===== config.mk =====
export PLATFORM = ihp-sg13g2
export DESIGN_NAME = hazard_controller
export DESIGN_NICKNAME = d
export VERILOG_FILES = /design/src/rtl/hazard_controller.sv
export SDC_FILE = /design/constraint.sdc
export NUM_CORES = 1
export LEC_CHECK = 0
export ABC_AREA = 1
export ABC_CLOCK_PERIOD_IN_PS = 2500
export BUFFER_PORTS_ARGS = -buffer_cell sg13g2_buf_2
export CELL_PAD_IN_SITES_DETAIL_PLACEMENT = 1
export CELL_PAD_IN_SITES_GLOBAL_PLACEMENT = 2
export CORE_UTILIZATION = 35
export CTS_BUF_LIST = sg13g2_buf_4
export DETAILED_ROUTE_END_ITERATION = 8
export GPL_ROUTABILITY_DRIVEN = 1
export PLACE_DENSITY = 0.8
export SLEW_MARGIN = 25
export SYNTH_ARGS = -nofsm -noshare
export SYNTH_HDL_FRONTEND = slang
export SYNTH_SLANG_ARGS = --single-unit
export TNS_END_PERCENT = 20

===== constraint.sdc =====
create_clock -name clk -period 2.5 [get_ports clk]
set_input_delay 0.375 -clock clk [delete_from_list [all_inputs] [get_ports clk]]
set_output_delay 0.375 -clock clk [all_outputs]
set_load 0.01 [all_outputs]

===== src/rtl/hazard_controller.sv =====
// hazard_controller: hazard and stall sequencer for the 5-stage RV32I pipeline.
//
// Keeps a shadow scoreboard of the E, M and W stage instructions and derives
// forwarding selects, load-use stalls, branch/jump flushes and a data-memory
// wait state machine from it.
//
// Ports:
//   clk, rst                      clock, asynchronous active-high reset
//   Rs1D, Rs2D, RdD               register fields of the instruction in D
//   RegWriteD, ResultSrcD         write-back controls of the instruction in D
//   PCSrcE                        branch taken / jump in E
//   MemReqM, MemReadyM            data-memory request in M / completion
//   StallF/D/E/M                  hold PC and pipeline registers
//   FlushD/E/W                    clear pipeline registers
//   ForwardAE, ForwardBE          operand selects (00 RF, 01 ResultW, 10 ALUResultM)
//   MemErr                        one-cycle pulse on memory wait timeout
//   StallCount                    saturating count of cycles with StallF=1
module hazard_controller #(
    parameter int unsigned MEM_TIMEOUT = 255,
    parameter int unsigned CNT_W       = 32
) (
    input  logic             clk,
    input  logic             rst,
    input  logic [4:0]       Rs1D,
    input  logic [4:0]       Rs2D,
    input  logic [4:0]       RdD,
    input  logic             RegWriteD,
    input  logic [1:0]       ResultSrcD,
    input  logic             PCSrcE,
    input  logic             MemReqM,
    input  logic             MemReadyM,
    output logic             StallF,
    output logic             StallD,
    output logic             StallE,
    output logic             StallM,
    output logic             FlushD,
    output logic             FlushE,
    output logic             FlushW,
    output logic [1:0]       ForwardAE,
    output logic [1:0]       ForwardBE,
    output logic             MemErr,
    output logic [CNT_W-1:0] StallCount
);

    localparam logic [15:0] TimeoutVal = 16'(MEM_TIMEOUT);

    typedef enum logic {StRun, StMemWait} state_e;

    state_e           state_q;
    logic [15:0]      wait_cnt_q;
    logic [4:0]       rs1_e_q, rs2_e_q, rd_e_q, rd_m_q, rd_w_q;
    logic             reg_write_e_q, reg_write_m_q, reg_write_w_q;
    logic [1:0]       result_src_e_q;
    logic [CNT_W-1:0] stall_cnt_q;

    logic timeout_hit;
    logic mem_stall;
    logic lw_stall;
    logic branch;

    always_comb begin
        timeout_hit = (state_q == StMemWait) && (wait_cnt_q == TimeoutVal);
        mem_stall   = 1'b0;
        unique case (state_q)
            StRun:     mem_stall = MemReqM && !MemReadyM;
            StMemWait: mem_stall = !MemReadyM && !timeout_hit;
            default:   mem_stall = 1'b0;
        endcase
        // Gate with rst so every output drops to 0 while reset is held,
        // even if the pipeline keeps driving PCSrcE or MemReqM.
        mem_stall = mem_stall && !rst;
        lw_stall  = !rst && (result_src_e_q == 2'b01) && (rd_e_q != 5'd0) &&
                    ((rd_e_q == Rs1D) || (rd_e_q == Rs2D));
        branch    = !rst && PCSrcE;
    end

    always_comb begin
        // A taken branch must load the target PC, so it overrides the load-use hold.
        StallF = mem_stall || (lw_stall && !branch);
        StallD = StallF;
        StallE = mem_stall;
        StallM = mem_stall;
        FlushW = mem_stall;
        FlushD = !mem_stall && branch;
        FlushE = !mem_stall && (branch || lw_stall);
        MemErr = timeout_hit;

        // M stage holds the newer result, so it wins over W.
        if (reg_write_m_q && (rd_m_q != 5'd0) && (rd_m_q == rs1_e_q)) begin
            ForwardAE = 2'b10;
        end else if (reg_write_w_q && (rd_w_q != 5'd0) && (rd_w_q == rs1_e_q)) begin
            ForwardAE = 2'b01;
        end else begin
            ForwardAE = 2'b00;
        end

        if (reg_write_m_q && (rd_m_q != 5'd0) && (rd_m_q == rs2_e_q)) begin
            ForwardBE = 2'b10;
        end else if (reg_write_w_q && (rd_w_q != 5'd0) && (rd_w_q == rs2_e_q)) begin
            ForwardBE = 2'b01;
        end else begin
            ForwardBE = 2'b00;
        end
    end

    assign StallCount = stall_cnt_q;

    // Memory wait FSM. wait_cnt_q counts MEM_WAIT cycles, starting at 1.
    always_ff @(posedge clk or posedge rst) begin
        if (rst) begin
            state_q    <= StRun;
            wait_cnt_q <= 16'd0;
        end else begin
            unique case (state_q)
                StRun: begin
                    if (MemReqM && !MemReadyM) begin
                        state_q    <= StMemWait;
                        wait_cnt_q <= 16'd1;
                    end
                end
                StMemWait: begin
                    // A timeout ends the wait even if the memory answers in the same cycle.
                    if (timeout_hit || MemReadyM) begin
                        state_q    <= StRun;
                        wait_cnt_q <= 16'd0;
                    end else begin
                        wait_cnt_q <= wait_cnt_q + 16'd1;
                    end
                end
                default: begin
                    state_q    <= StRun;
                    wait_cnt_q <= 16'd0;
                end
            endcase
        end
    end

    // Scoreboard advance.
    always_ff @(posedge clk or posedge rst) begin
        if (rst) begin
            rs1_e_q        <= 5'd0;
            rs2_e_q        <= 5'd0;
            rd_e_q         <= 5'd0;
            reg_write_e_q  <= 1'b0;
            result_src_e_q <= 2'b00;
            rd_m_q         <= 5'd0;
            reg_write_m_q  <= 1'b0;
            rd_w_q         <= 5'd0;
            reg_write_w_q  <= 1'b0;
        end else if (mem_stall) begin
            rd_w_q        <= 5'd0;
            reg_write_w_q <= 1'b0;
        end else begin
            rd_w_q        <= rd_m_q;
            reg_write_w_q <= reg_write_m_q;
            rd_m_q        <= rd_e_q;
            reg_write_m_q <= reg_write_e_q;
            if (FlushE) begin
                rs1_e_q        <= 5'd0;
                rs2_e_q        <= 5'd0;
                rd_e_q         <= 5'd0;
                reg_write_e_q  <= 1'b0;
                result_src_e_q <= 2'b00;
            end else begin
                rs1_e_q        <= Rs1D;
                rs2_e_q        <= Rs2D;
                rd_e_q         <= RdD;
                reg_write_e_q  <= RegWriteD;
                result_src_e_q <= ResultSrcD;
            end
        end
    end

    always_ff @(posedge clk or posedge rst) begin
        if (rst) begin
            stall_cnt_q <= '0;
        end else if (StallF && (stall_cnt_q != '1)) begin
            stall_cnt_q <= stall_cnt_q + 1'b1;
        end
    end

endmodule


; ---- Yosys cells after proc, flatten, opt, wreduce, memory -nomap -nowiden
; Cells that the tools add are included.
[op_classes]
reduce_logical = 30
eq_ne = 10
div = 0
n_lt_le_gt_ge = 0
shift = 0
n_bitwise = 1
mul = 0
n_addsub = 2
n_mux = 18
[ops]
columns = operator, n
row1 = $add A32 B1 Y32 const B, 1
row2 = $mux W16, 2
row3 = $ne A32 B32 Y1 const B, 1
row4 = $pmux W16 S2, 1
row5 = $eq A5 B5 Y1, 6
row6 = $mux W5, 4
row7 = $logic_and A1 B1 Y1, 18
row8 = $add A16 B1 Y16 const B, 1
row9 = $eq A16 B8 Y1 const B, 1
row10 = $reduce_bool A5 Y1, 3
row11 = $mux W1, 6
row12 = $mux W2, 3
row13 = $logic_not A1 Y1, 5
row14 = $logic_or A1 B1 Y1, 4
row15 = $pmux W1 S2, 2
row16 = $eq A2 B1 Y1 const B, 1
row17 = $ne A2 B2 Y1 const B, 1
row18 = $not A1 Y1, 1
[word_totals]
n_memories = 0
in_bits = 23
word_cells = 73
ram_bits = 0
reg_bits = 79
output_inout_bits = 44
rom_bits = 0
latchBits = 0

; ---- Logic depth before layout (Yosys ltp)
; Gate-level depths: netlist (run 1).
[logic_depth]
word_depth = 9
mapped_depth = 21
mapped_depth_nobuf = 20

; ---- Worst setup path before layout (run 1)
; No wires, ideal clock.
[synth_path]
path_type = input to register
startpoint = in rst
endpoint = reg stall_cnt_q[30] (netlist: StallCount[30])
path_buffers = 2
path_stages = 11
setup_ps = 117
arrival_time_ps = 2485
required_time_ps = 2383
path_slack_ps = -101
cell_sequence = inv_1 > nand2_1 > nand2_1 > nand2_1 > inv_1 > nand2_2 > buf_16 > buf_16 > inv_4 > nand2_2 > nand2_2
[synth_via]
elab_chain_len = 7
elab_cells_between_ends = 10
classes_between = 10 x reduce/logical
[synth_rtl]
columns = item, line_no
row1 = from (decl), 23  ; input logic rst,
row2 = $logic_not A1 Y1 (no source line) *, --
row3 = $logic_and A1 B1 Y1 (3 in series), 72  ; lw_stall = !rst && (result_src_e_q == 2'b01) && (rd_e_q != 5'd0) &&
row4 = $logic_and A1 B1 Y1, 79  ; StallF = mem_stall || (lw_stall && !branch);
row5 = $logic_or A1 B1 Y1 *, 79
row6 = via StallD, 33  ; output logic StallD,
row7 = $logic_and A1 B1 Y1 *, 177  ; end else if (StallF && (stall_cnt_q != '1)) begin
row8 = to (signal assigned), 178  ; stall_cnt_q <= stall_cnt_q + 1'b1;
row9 = to (decl), 54  ; logic [CNT_W-1:0] stall_cnt_q;
; Mark *: on every way through the listed nets, which the timed path passes. The rest lies on a longest branch.
; A chain may end at the register's enable or synchronous reset.

; ---- Worst setup path after layout (run 1)
[layout_path]
startpoint = reg stall_cnt_q[0] (netlist: StallCount[0])
endpoint = reg stall_cnt_q[16] (netlist: StallCount[16])
[layout_via]
elab_chain_len = 2
elab_cells_between_ends = 3
classes_between = 1 x add/sub / 1 x eq/ne / 1 x reduce/logical
[layout_rtl]
columns = item
row1 = branches (longest 2 deep; another with $add A32 B1 Y32)
; Several ways; the timed one is not identified.

==> out/metrics.cfg, run 1 <==
[status]
status=finished, violations left
violations=fanout limit

[sta]
setup_ws_ps=155
tns_ps=0
fin_crit_sh_pct=93.8
clock.fmax_mhz=426
hold_violations=0
finalSetupViolCount=0
min_period_ps=2350
drv_slew=0
drv_fanout=1
maxSlewHeadroom_pct=85.6
grt_setup_unrepaired=yes
skew_ps=8.17
tightest_slew_ps=361

[worst_setup_path]
worstSetupStartpoint=StallCount[0]$_DFFE_PP0P_
critPathSlowestCell=nand4_1
critPathKind=reg -> reg
path_max_fanout=8
crit_path_cell_trace=nand2_2 > nor3_2 > nand4_1 > nor3_2 > nand4_1 > nor3_2 > nand4_1 > nor3_2 > nand4_1 > nor3_2 > nand3_1 > nand2_2 > buf_8 > buf_4 > nand2_1 > o21ai_1
worstPathArrival_ps=2490
cp_slowest_stage_delay_ps=200
r2r_start=StallCount[0]$_DFFE_PP0P_
startpoint_type=register
worstPathRequired_ps=2650
critical_path.most_common_cell=nor3_2
end_kind=register

[clocking]
cts-root-buf=buf_4
h-tree-depth=4
clk_latency_ps=280
cts_sinks=79
cts_made_buffers=17
cts_hold_buf=0
clk_pin_slew_ps=50
cts_tree=built
cts_buffer_depth=2

[power]
power_density_nw_per_um2=320
p_leak_nw=753
ir_drop_v=0.00393
total_power_mw=2.80

[worst_hold_path]
hold_start=ResultSrcD[1]
hp-class=in -> reg

[floorplanning]
ioPinCount=67
coreArea_sq_um=21200
n_tap_cell=0
initial_core_util_pct=36.2
rows=38
fp.dieW_um=183
die_area_sq_um=33400
die_y_um=183

[placed_design]
dp.final_hpwl_um=11600
pre_cts_ws_ps=-60.8
place_inst=566
gp_congestion=0.511
portBuffers=66
dpl_cell_area_sq_um=8200

[final_layout]
drive_above_1_share_pct=20.8
final_cell_count_no_fill=612
fin_area_sq_um=8760
nNetsFinal=636
synthToLayoutAreaGrowth_pct=14.5
diodes=0

[global_routing]
grt_usage_pct=6.03
grt_max_degree=17
grt_pass1_vias=3650
antenna_found_initial=0
grt_pass1_wl_um=23400
grt_overflow_total=0

[synth]
ys_seq_area_share_pct=50.6
yosys.area.top_type_share_pct=50.6
yosysTopAreaCell=dfrbpq_1
synth-seq-cells=79
postSynthCellCount=479
syn_nets=502
synth_common_cells=dfrbpq_1, nand2_1, o21ai_1, inv_1, nor2_1
synth.area.top_cells=dfrbpq_1, o21ai_1, xnor2_1
syn_area_sq_um=7650
ys.warnings.count=1
synth_most_common_cell=dfrbpq_1
ys.flop_type=dfrbpq_1
synth_area_per_cell_sq_um=16.0
synthDistinctLibCells=27

[drt]
wl_metal2_um=8800
vias=3434
drtIter0Drc=142
metal4_length_um=110
antenna_left=0
routed-wl-metal3_um=6080
route.top_layer_used=Metal4
first_pass_iters=5
wl_per_cell_um=24.5
routed_wl_um=15000
drt-vias-per-instance=5.61
drcViolationCount=0

[run]
maxCapViolCount=0

layer usage:
layer | global-route usage [%] | up-vias
Metal5 | 0 | -
Metal4 | 0 | 0
Metal3 | 9.13 | 25
Metal2 | 15.7 | 1543
Metal1 | - | 1866
layout make-up:
class,count,area [sq um]
fill,1539,12400
sequential,79,3870
multi-input combinational,317,3090
timing repair buffer,131,1170
inverter,67,377
clock inverter,1,5.44
clock buffer,17,247
flip-flops by register name, summed over array words and instances (netlist names):
register / cells
reg_write_w_q: 1
wait_cnt_q: 16
rd_m_q: 5
rd_e_q: 5
result_src_e_q: 2
rs2_e_q: 5
rs1_e_q: 5
rd_w_q: 5
reg_write_e_q: 1
state_q: 1
reg_write_m_q: 1
StallCount: 32
through the flow:
stage	utilization [%]	hold slack (ps)
floorplan	-	267
global placement	38.7	275
detailed placement	38.7	287
CTS	40.0	243
global route	41.4	223
finish	41.4	258
worst paths after layout:
check | to | slack, ps | cells after the start
hold / removal | result_src_e_q[1]$_DFFE_PP0N_ | 260 | 3
min in group asynchronous | rd_e_q[4]$_DFFE_PP0N_ | 370 | 2
setup / recovery | StallCount[16]$_DFFE_PP0P_ | 150 | 16
hold reg to reg | reg_write_m_q$_DFFE_PP0N_ | 300 | 2
setup reg to reg | StallCount[16]$_DFFE_PP0P_ | 150 | 16
max in group asynchronous | StallCount[18]$_DFFE_PP0P_ | 1140 | 6
worst max-delay path: cells and delay by family (launching register included):
kind / cells / cell delay, ps
compound gates: 1 / 50
buf+inv: 2 / 220
flops: 1 / 190
simple gates: 13 / 1780
cells in the final DEF, fill, tap and decap left out, drive strengths merged, types with 8 or more instances in the layout:
cell type	netlist	routed
nor2	39	39
nand2	87	87
o21ai	73	73
xnor2	38	38
dfrbpq	79	79
xor2	15	15
nand4	11	11
inv	67	68
buf	16	148
nor3	18	18
nand3	8	8
what timing repair did:
| item | in CTS | in global routing |
|---|---|---|
| resized for setup | 1 | 25 |
| setup buffers | 2 | 26 |
| pin swaps | 1 | 12 |
| setup endpoints to repair | 29 | 53 |
where the power goes:
group / switching [mW] / total [mW] / internal (mW)
clock network: 0.278 / 0.527 / 0.249
registers: 0.0622 / 1.90 / 1.84
logic: 0.212 / 0.377 / 0.165
total: 0.552 / 2.80 / 2.25
kinds of logic after synthesis:
group,share of synthesized area [%]
buf+inv,9.39
simple gates,20.3
flops,50.6
xor+xnor,10.0
compound gates,9.72
Note: power is estimated with default switching activity, not from simulation.
==> run 2, diff against run 1 <==
- SETUP_SLACK_MARGIN: unset -> 0.3
==> run 2 against run 1 <==
  * The run ends with fanout limit, setup timing unresolved
  * Fmax is 10% lower
  * Flip-flop and latch count stayed put
  * Power is 2.9% higher
  * Design area is 7.0% higher
  * Register-to-register slack worse by 270 ps
  * Routed wire length is 10% higher
  * Global-route usage is 0.26 points higher
  * Clock skew hardly changed
  * Largest power group unchanged
==> out/metrics.cfg, run 2 (synthesis gave the netlist of run 1 again) <==
[status]
status=finished, violations left  ; unchanged
violations=fanout limit, setup timing  ; was fanout limit

[sta]
clock.fmax_mhz=383  ; was 426 MHz
setup_ws_ps=-114  ; was 155 ps
fin_hold_ws_ps=255  ; was 258 ps
drv_slew=0  ; unchanged
skew_ps=8.66  ; was 8.17 ps
finalSetupViolCount=3  ; was 0
drv_fanout=1  ; unchanged
tightest_slew_ps=336  ; was 361 ps
hold_violations=0  ; unchanged
maxSlewHeadroom_pct=86.6  ; was 85.6%
fin_crit_sh_pct=105  ; was 93.8%
grt_setup_unrepaired=yes  ; unchanged
min_period_ps=2610  ; was 2350 ps

[worst_setup_path]
critPathKind=reg -> reg  ; unchanged
r2r_start=wait_cnt_q[0]$_DFFE_PP0P_  ; was StallCount[0]$_DFFE_PP0P_
cp_slowest_stage_delay_ps=210  ; was 200 ps
critical_path.most_common_cell=buf_1  ; was nor3_2
critPathSlowestCell=dfrbpq_2  ; was nand4_1
end_kind=register  ; unchanged
worstPathArrival_ps=2780  ; was 2490 ps
worstPathRequired_ps=2660  ; was 2650 ps
worstSetupStartpoint=wait_cnt_q[0]$_DFFE_PP0P_  ; was StallCount[0]$_DFFE_PP0P_
startpoint_type=register  ; unchanged
path_max_fanout=4  ; was 8

[clocking]
cts_hold_buf=0  ; unchanged
cts_buffer_depth=2  ; unchanged
cts_sinks=79  ; unchanged
cts-root-buf=buf_4  ; unchanged
cts_tree=built  ; unchanged
clk_pin_slew_ps=50  ; about the same
cts_made_buffers=17  ; unchanged
clk_latency_ps=290  ; was 280 ps
h-tree-depth=4  ; unchanged

[final_layout]
final_common_cell=buf_1  ; was dfrbpq_1
largest_reg_flops=32  ; unchanged
final_cell_count_no_fill=672  ; was 612
synthToLayoutAreaGrowth_pct=22.5  ; was 14.5%
drive_above_1_share_pct=22.8  ; was 20.8%
diodes=0  ; unchanged
fillCellCount=1527  ; was 1539
fin_area_sq_um=9380  ; was 8760 sq um
nNetsFinal=682  ; was 636
regArea_sq_um=3880  ; was 3870 sq um
mostFrequentLayoutCells=buf_1, dfrbpq_1, o21ai_1  ; was dfrbpq_1, o21ai_1, nand2_1
multi_input_area_sq_um=3140  ; was 3090 sq um

[drt]
routed-wl-metal3_um=6400  ; was 6080 um
routed_wl_um=16600  ; was 15000 um
first_pass_iters=4  ; was 5
wl_per_cell_um=24.6  ; was 24.5 um
antenna_left=0  ; unchanged
metal4_length_um=265  ; was 110 um
vias=3696  ; was 3434
drt-vias-per-instance=5.50  ; was 5.61
drtIter0Drc=132  ; was 142
drcViolationCount=0  ; unchanged
wl_metal2_um=9890  ; was 8800 um

[placed_design]
portBuffers=66  ; unchanged
pre_cts_ws_ps=-19.1  ; was -60.8 ps
dpl_cell_area_sq_um=8200  ; about the same
gp_congestion=0.503  ; was 0.511
place_inst=564  ; was 566
dp.final_hpwl_um=11600  ; about the same

[worst_hold_path]
hp-class=in -> reg  ; unchanged
hold_start=ResultSrcD[1]  ; unchanged

[floorplanning]
initial_core_util_pct=36.2  ; unchanged
n_tap_cell=0  ; unchanged
coreArea_sq_um=21200  ; unchanged
die_area_sq_um=33400  ; unchanged
rows=38  ; unchanged
fp.dieW_um=183  ; unchanged
ioPinCount=67  ; unchanged
die_y_um=183  ; unchanged

[power]
clkPwrFrac_pct=20.1  ; was 18.8%
p_int_mw=2.29  ; was 2.25 mW
seq_power_share_pct=66.0  ; was 67.7%
switching_share_pct=20.5  ; was 19.7%
pwr-share-comb_pct=14.0  ; was 13.4%
p_leak_nw=713  ; was 753 nW
power_switching_mw=0.592  ; was 0.552 mW
ir_drop_v=0.00823  ; was 0.00393 V
power_density_nw_per_um2=307  ; was 320 nW/um^2

[global_routing]
grt_max_degree=17  ; unchanged
grt_pass1_vias=3741  ; was 3650
grt_usage_pct=6.29  ; was 6.03%
grt_pass1_wl_um=24300  ; was 23400 um
antenna_found_initial=0  ; unchanged
grt_overflow_total=0  ; unchanged

[run]
maxCapViolCount=0  ; unchanged

[run 2: cell types whose count changed in the layout (fill, tap and decap cells not counted), moves of 3 or more]
cell      delta
inv_1        +9
dfrbpq_1     -4
buf_8        +4
dfrbpq_2     +4
inv_4        +3
nand2_1      -9
nor2_1       -4
buf_1       +42
nor2_2       +4
nand2_2      +9
[run 2: power by group through the flow]
stage	Clock (mW)	Combinational, mW	Sequential (mW)
after floorplan	0	0.239	1.92
after global placement	0	0.319	1.93
after global routing	0.655	0.449	1.91
final	0.578	0.403	1.90
after detailed placement	0	0.328	1.93
after CTS	0.602	0.357	1.90
[run 2: final cells by class]
type / instances / area share (%)
clock inverters: 15 / 0.871
inverters: 67 / 4.24
repair buffers: 177 / 17.5
multi-input cells: 317 / 33.4
flip-flops and latches: 79 / 41.4
clock buffers: 17 / 2.63
[run 2: repair_timing]
item,in CTS,in global routing
pin swaps,9,13
setup endpoints to repair,54,58
setup buffers,28,48
gates resized for setup,15,39
[run 2: routing by layer]
layer	track usage, %	up-vias	share of wire, %
Metal1	-	1978	-
Metal2	16.7	1680	60
Metal3	9.32	38	39
Metal4	0	0	1.6
Metal5	0	-	0
[run 2: per-stage QoR]
stage / setup TNS (ps) / total power, mW / utilization (%)
after floorplan: 0 / 2.16 / -
after global placement: 0 / 2.25 / 38.7
after detailed placement: -41.3 / 2.26 / 38.7
after CTS: 0 / 2.86 / 41.5
after global routing: -749 / 3.01 / 44.3
final: -250 / 2.88 / 44.3
[run 2: worst max-delay path: cells and delay by family (launching register included)]
family                 cells  cell delay [ps]
buffers and inverters     25             1820
and+or+nand+nor            6              460
DFF                        1              210
[run 2: worst paths after layout]
check / to / slack, ps / depth (start not counted)
min in group asynchronous: rd_e_q[2]$_DFFE_PP0N_ / 520 / 3
max reg2reg: wait_cnt_q[6]$_DFFE_PP0P_ / -110 / 31
max: wait_cnt_q[6]$_DFFE_PP0P_ / -110 / 31
max in group asynchronous: StallCount[27]$_DFFE_PP0P_ / 1160 / 6
min reg2reg: reg_write_m_q$_DFFE_PP0N_ / 300 / 2
min: result_src_e_q[1]$_DFFE_PP0N_ / 260 / 3
==> run 3, diff against run 2 <==
- PLACE_DENSITY: 0.8 -> 0.82
==> run 3 against run 2 <==
  * The run still ends with fanout limit, setup timing unresolved
  * Flip-flop and latch count unchanged
  * Fmax shrank 11%
  * Hold slack got worse by 2.7 ps
  * Via count up 9.5%
  * Die area unchanged
  * Design area increased by 4.7%
  * Routed wire length up 18%
  * Sequential share of layout area decreased by 1.9 points
  * Critical path depth rose by 1
  * Critical path type unchanged
  * Critical endpoint is now StallCount[8]$_DFFE_PP0P_
  * Largest cell class unchanged
==> out/metrics.cfg, run 3 (synthesis gave the netlist of run 1 again) <==
[status]
status=finished, violations left  ; unchanged
violations=fanout limit, setup timing  ; unchanged

[final_layout]
final_cell_count_no_fill=714  ; was 672
drive_above_1_share_pct=26.9  ; was 22.8%
final_common_cell=buf_2  ; was buf_1
diodes=0  ; unchanged
largest_reg_flops=32  ; unchanged
fin_util_pct=46.4  ; was 44.3%
mostFrequentLayoutCells=buf_2, buf_1, inv_1  ; was buf_1, dfrbpq_1, o21ai_1
nNetsFinal=724  ; was 682
synthToLayoutAreaGrowth_pct=28.3  ; was 22.5%

[floorplanning]
ioPinCount=67  ; unchanged
die_area_sq_um=33400  ; unchanged
die_y_um=183  ; unchanged
fp.dieW_um=183  ; unchanged
initial_core_util_pct=36.2  ; unchanged
coreArea_sq_um=21200  ; unchanged
n_tap_cell=0  ; unchanged
rows=38  ; unchanged

[sta]
clock.fmax_mhz=341  ; was 383 MHz
drv_fanout=1  ; unchanged
tns_ps=-2110  ; was -250 ps
skew_ps=14.8  ; was 8.66 ps
setup_ws_ps=-432  ; was -114 ps
drv_slew=0  ; unchanged
min_period_ps=2930  ; was 2610 ps
fin_crit_sh_pct=117  ; was 105%
fin_hold_ws_ps=253  ; was 255 ps
maxSlewHeadroom_pct=86.2  ; was 86.6%
grt_setup_unrepaired=yes  ; unchanged
tightest_slew_ps=346  ; was 336 ps
hold_violations=0  ; unchanged
finalSetupViolCount=12  ; was 3

[drt]
drtIter0Drc=210  ; was 132
wl_per_cell_um=27.3  ; was 24.6 um
drt-vias-per-instance=5.67  ; was 5.50
wl_metal2_um=11400  ; was 9890 um
routed-wl-metal3_um=7300  ; was 6400 um
vias=4046  ; was 3696
first_pass_iters=4  ; unchanged
drcViolationCount=0  ; unchanged
antenna_left=0  ; unchanged
routed_wl_um=19500  ; was 16600 um
metal4_length_um=855  ; was 265 um

[clocking]
cts_tree=built  ; unchanged
clk_pin_slew_ps=60  ; was 50 ps
clk_latency_ps=300  ; was 290 ps
cts_hold_buf=0  ; unchanged
h-tree-depth=4  ; unchanged
cts_sinks=79  ; unchanged
cts_buffer_depth=2  ; unchanged
cts-root-buf=buf_4  ; unchanged
cts_made_buffers=17  ; unchanged

[worst_setup_path]
end_kind=register  ; unchanged
path_max_fanout=2  ; was 4
cp_slowest_stage_delay_ps=210  ; about the same
critPathSlowestCell=dfrbpq_2  ; unchanged
worstPathRequired_ps=2640  ; was 2660 ps
startpoint_type=register  ; unchanged
worstPathArrival_ps=3080  ; was 2780 ps
critical_path.most_common_cell=buf_1  ; unchanged
critPathKind=reg -> reg  ; unchanged

[global_routing]
grt_overflow_total=0  ; unchanged
grt_pass1_wl_um=29000  ; was 24300 um
grt_max_degree=17  ; unchanged
antenna_found_initial=0  ; unchanged
grt_pass1_vias=4277  ; was 3741
grt_usage_pct=7.55  ; was 6.29%

[power]
ir_drop_v=0.00399  ; was 0.00823 V
power_density_nw_per_um2=317  ; was 307 nW/um^2
p_leak_nw=684  ; was 713 nW

[placed_design]
portBuffers=66  ; unchanged
dp.final_hpwl_um=11800  ; was 11600 um
place_inst=565  ; was 564
gp_congestion=0.519  ; was 0.503

[worst_hold_path]
hp-class=in -> reg  ; unchanged

[run]
maxCapViolCount=0  ; unchanged

run 3: worst max-delay path, delay by kind of cell (launching register included):
| family | cells | cell delay [ps] |
|---|---|---|
| AO/OA/AOI/OAI | 1 | 150 |
| buffers and inverters | 26 | 1950 |
| XOR/XNOR | 1 | 90 |
| flip-flops | 1 | 210 |
| AND/OR/NAND/NOR | 4 | 390 |
run 3: layout make-up:
cell class | instances | area (sq um)
clock buffer | 17 | 247
clock inverter | 15 | 81.6
fill | 1537 | 11300
inverter | 67 | 379
multi-input combinational | 317 | 3150
sequential | 79 | 3880
timing repair buffer | 219 | 2090
run 3: power breakdown:
group / total [mW] / switching (mW) / internal (mW)
Sequential: 1.90 / 0.0672 / 1.84
Combinational: 0.613 / 0.292 / 0.321
Clock: 0.592 / 0.325 / 0.266
Total: 3.11 / 0.685 / 2.42
run 3: final timing paths:
kind,depth (start not counted),start,to,slack (ps)
min reg2reg,2,reg_write_e_q$_DFFE_PP0N_,reg_write_m_q$_DFFE_PP0N_,300
min,3,RdD[1],rd_e_q[1]$_DFFE_PP0N_,250
max,32,StallCount[1]$_DFFE_PP0P_,StallCount[8]$_DFFE_PP0P_,-430
max in group asynchronous,6,rst,rd_w_q[3]$_DFF_PP0_,1240
max reg2reg,32,StallCount[1]$_DFFE_PP0P_,StallCount[8]$_DFFE_PP0P_,-430
min in group asynchronous,2,rst,rd_e_q[4]$_DFFE_PP0N_,360
run 3: per-layer routing:
layer	global-route usage (%)	vias up	share of wire, %
Metal5	0	-	0
Metal4	0.793	0	4.4
Metal3	10.2	105	37
Metal2	20.5	1890	58
Metal1	-	2051	-
run 3: timing repair:
| item | in CTS | in global routing |
|---|---|---|
| gates resized for setup | 17 | 77 |
| setup buffers | 109 | 8 |
| setup endpoints to repair | 39 | 42 |
| pin swaps | 15 | 20 |
| hold endpoints to repair | 0 | 0 |
run 3: through the flow:
stage	setup WS (ps)	power, mW	cell area, sq um
6_report	-432	3.11	9820
3_3_place_gp	119	2.25	8230
2_1_floorplan	203	2.16	7680
4_1_cts	133	2.94	9450
5_1_grt	-575	3.24	9820
3_5_place_dp	-65.3	2.26	8230
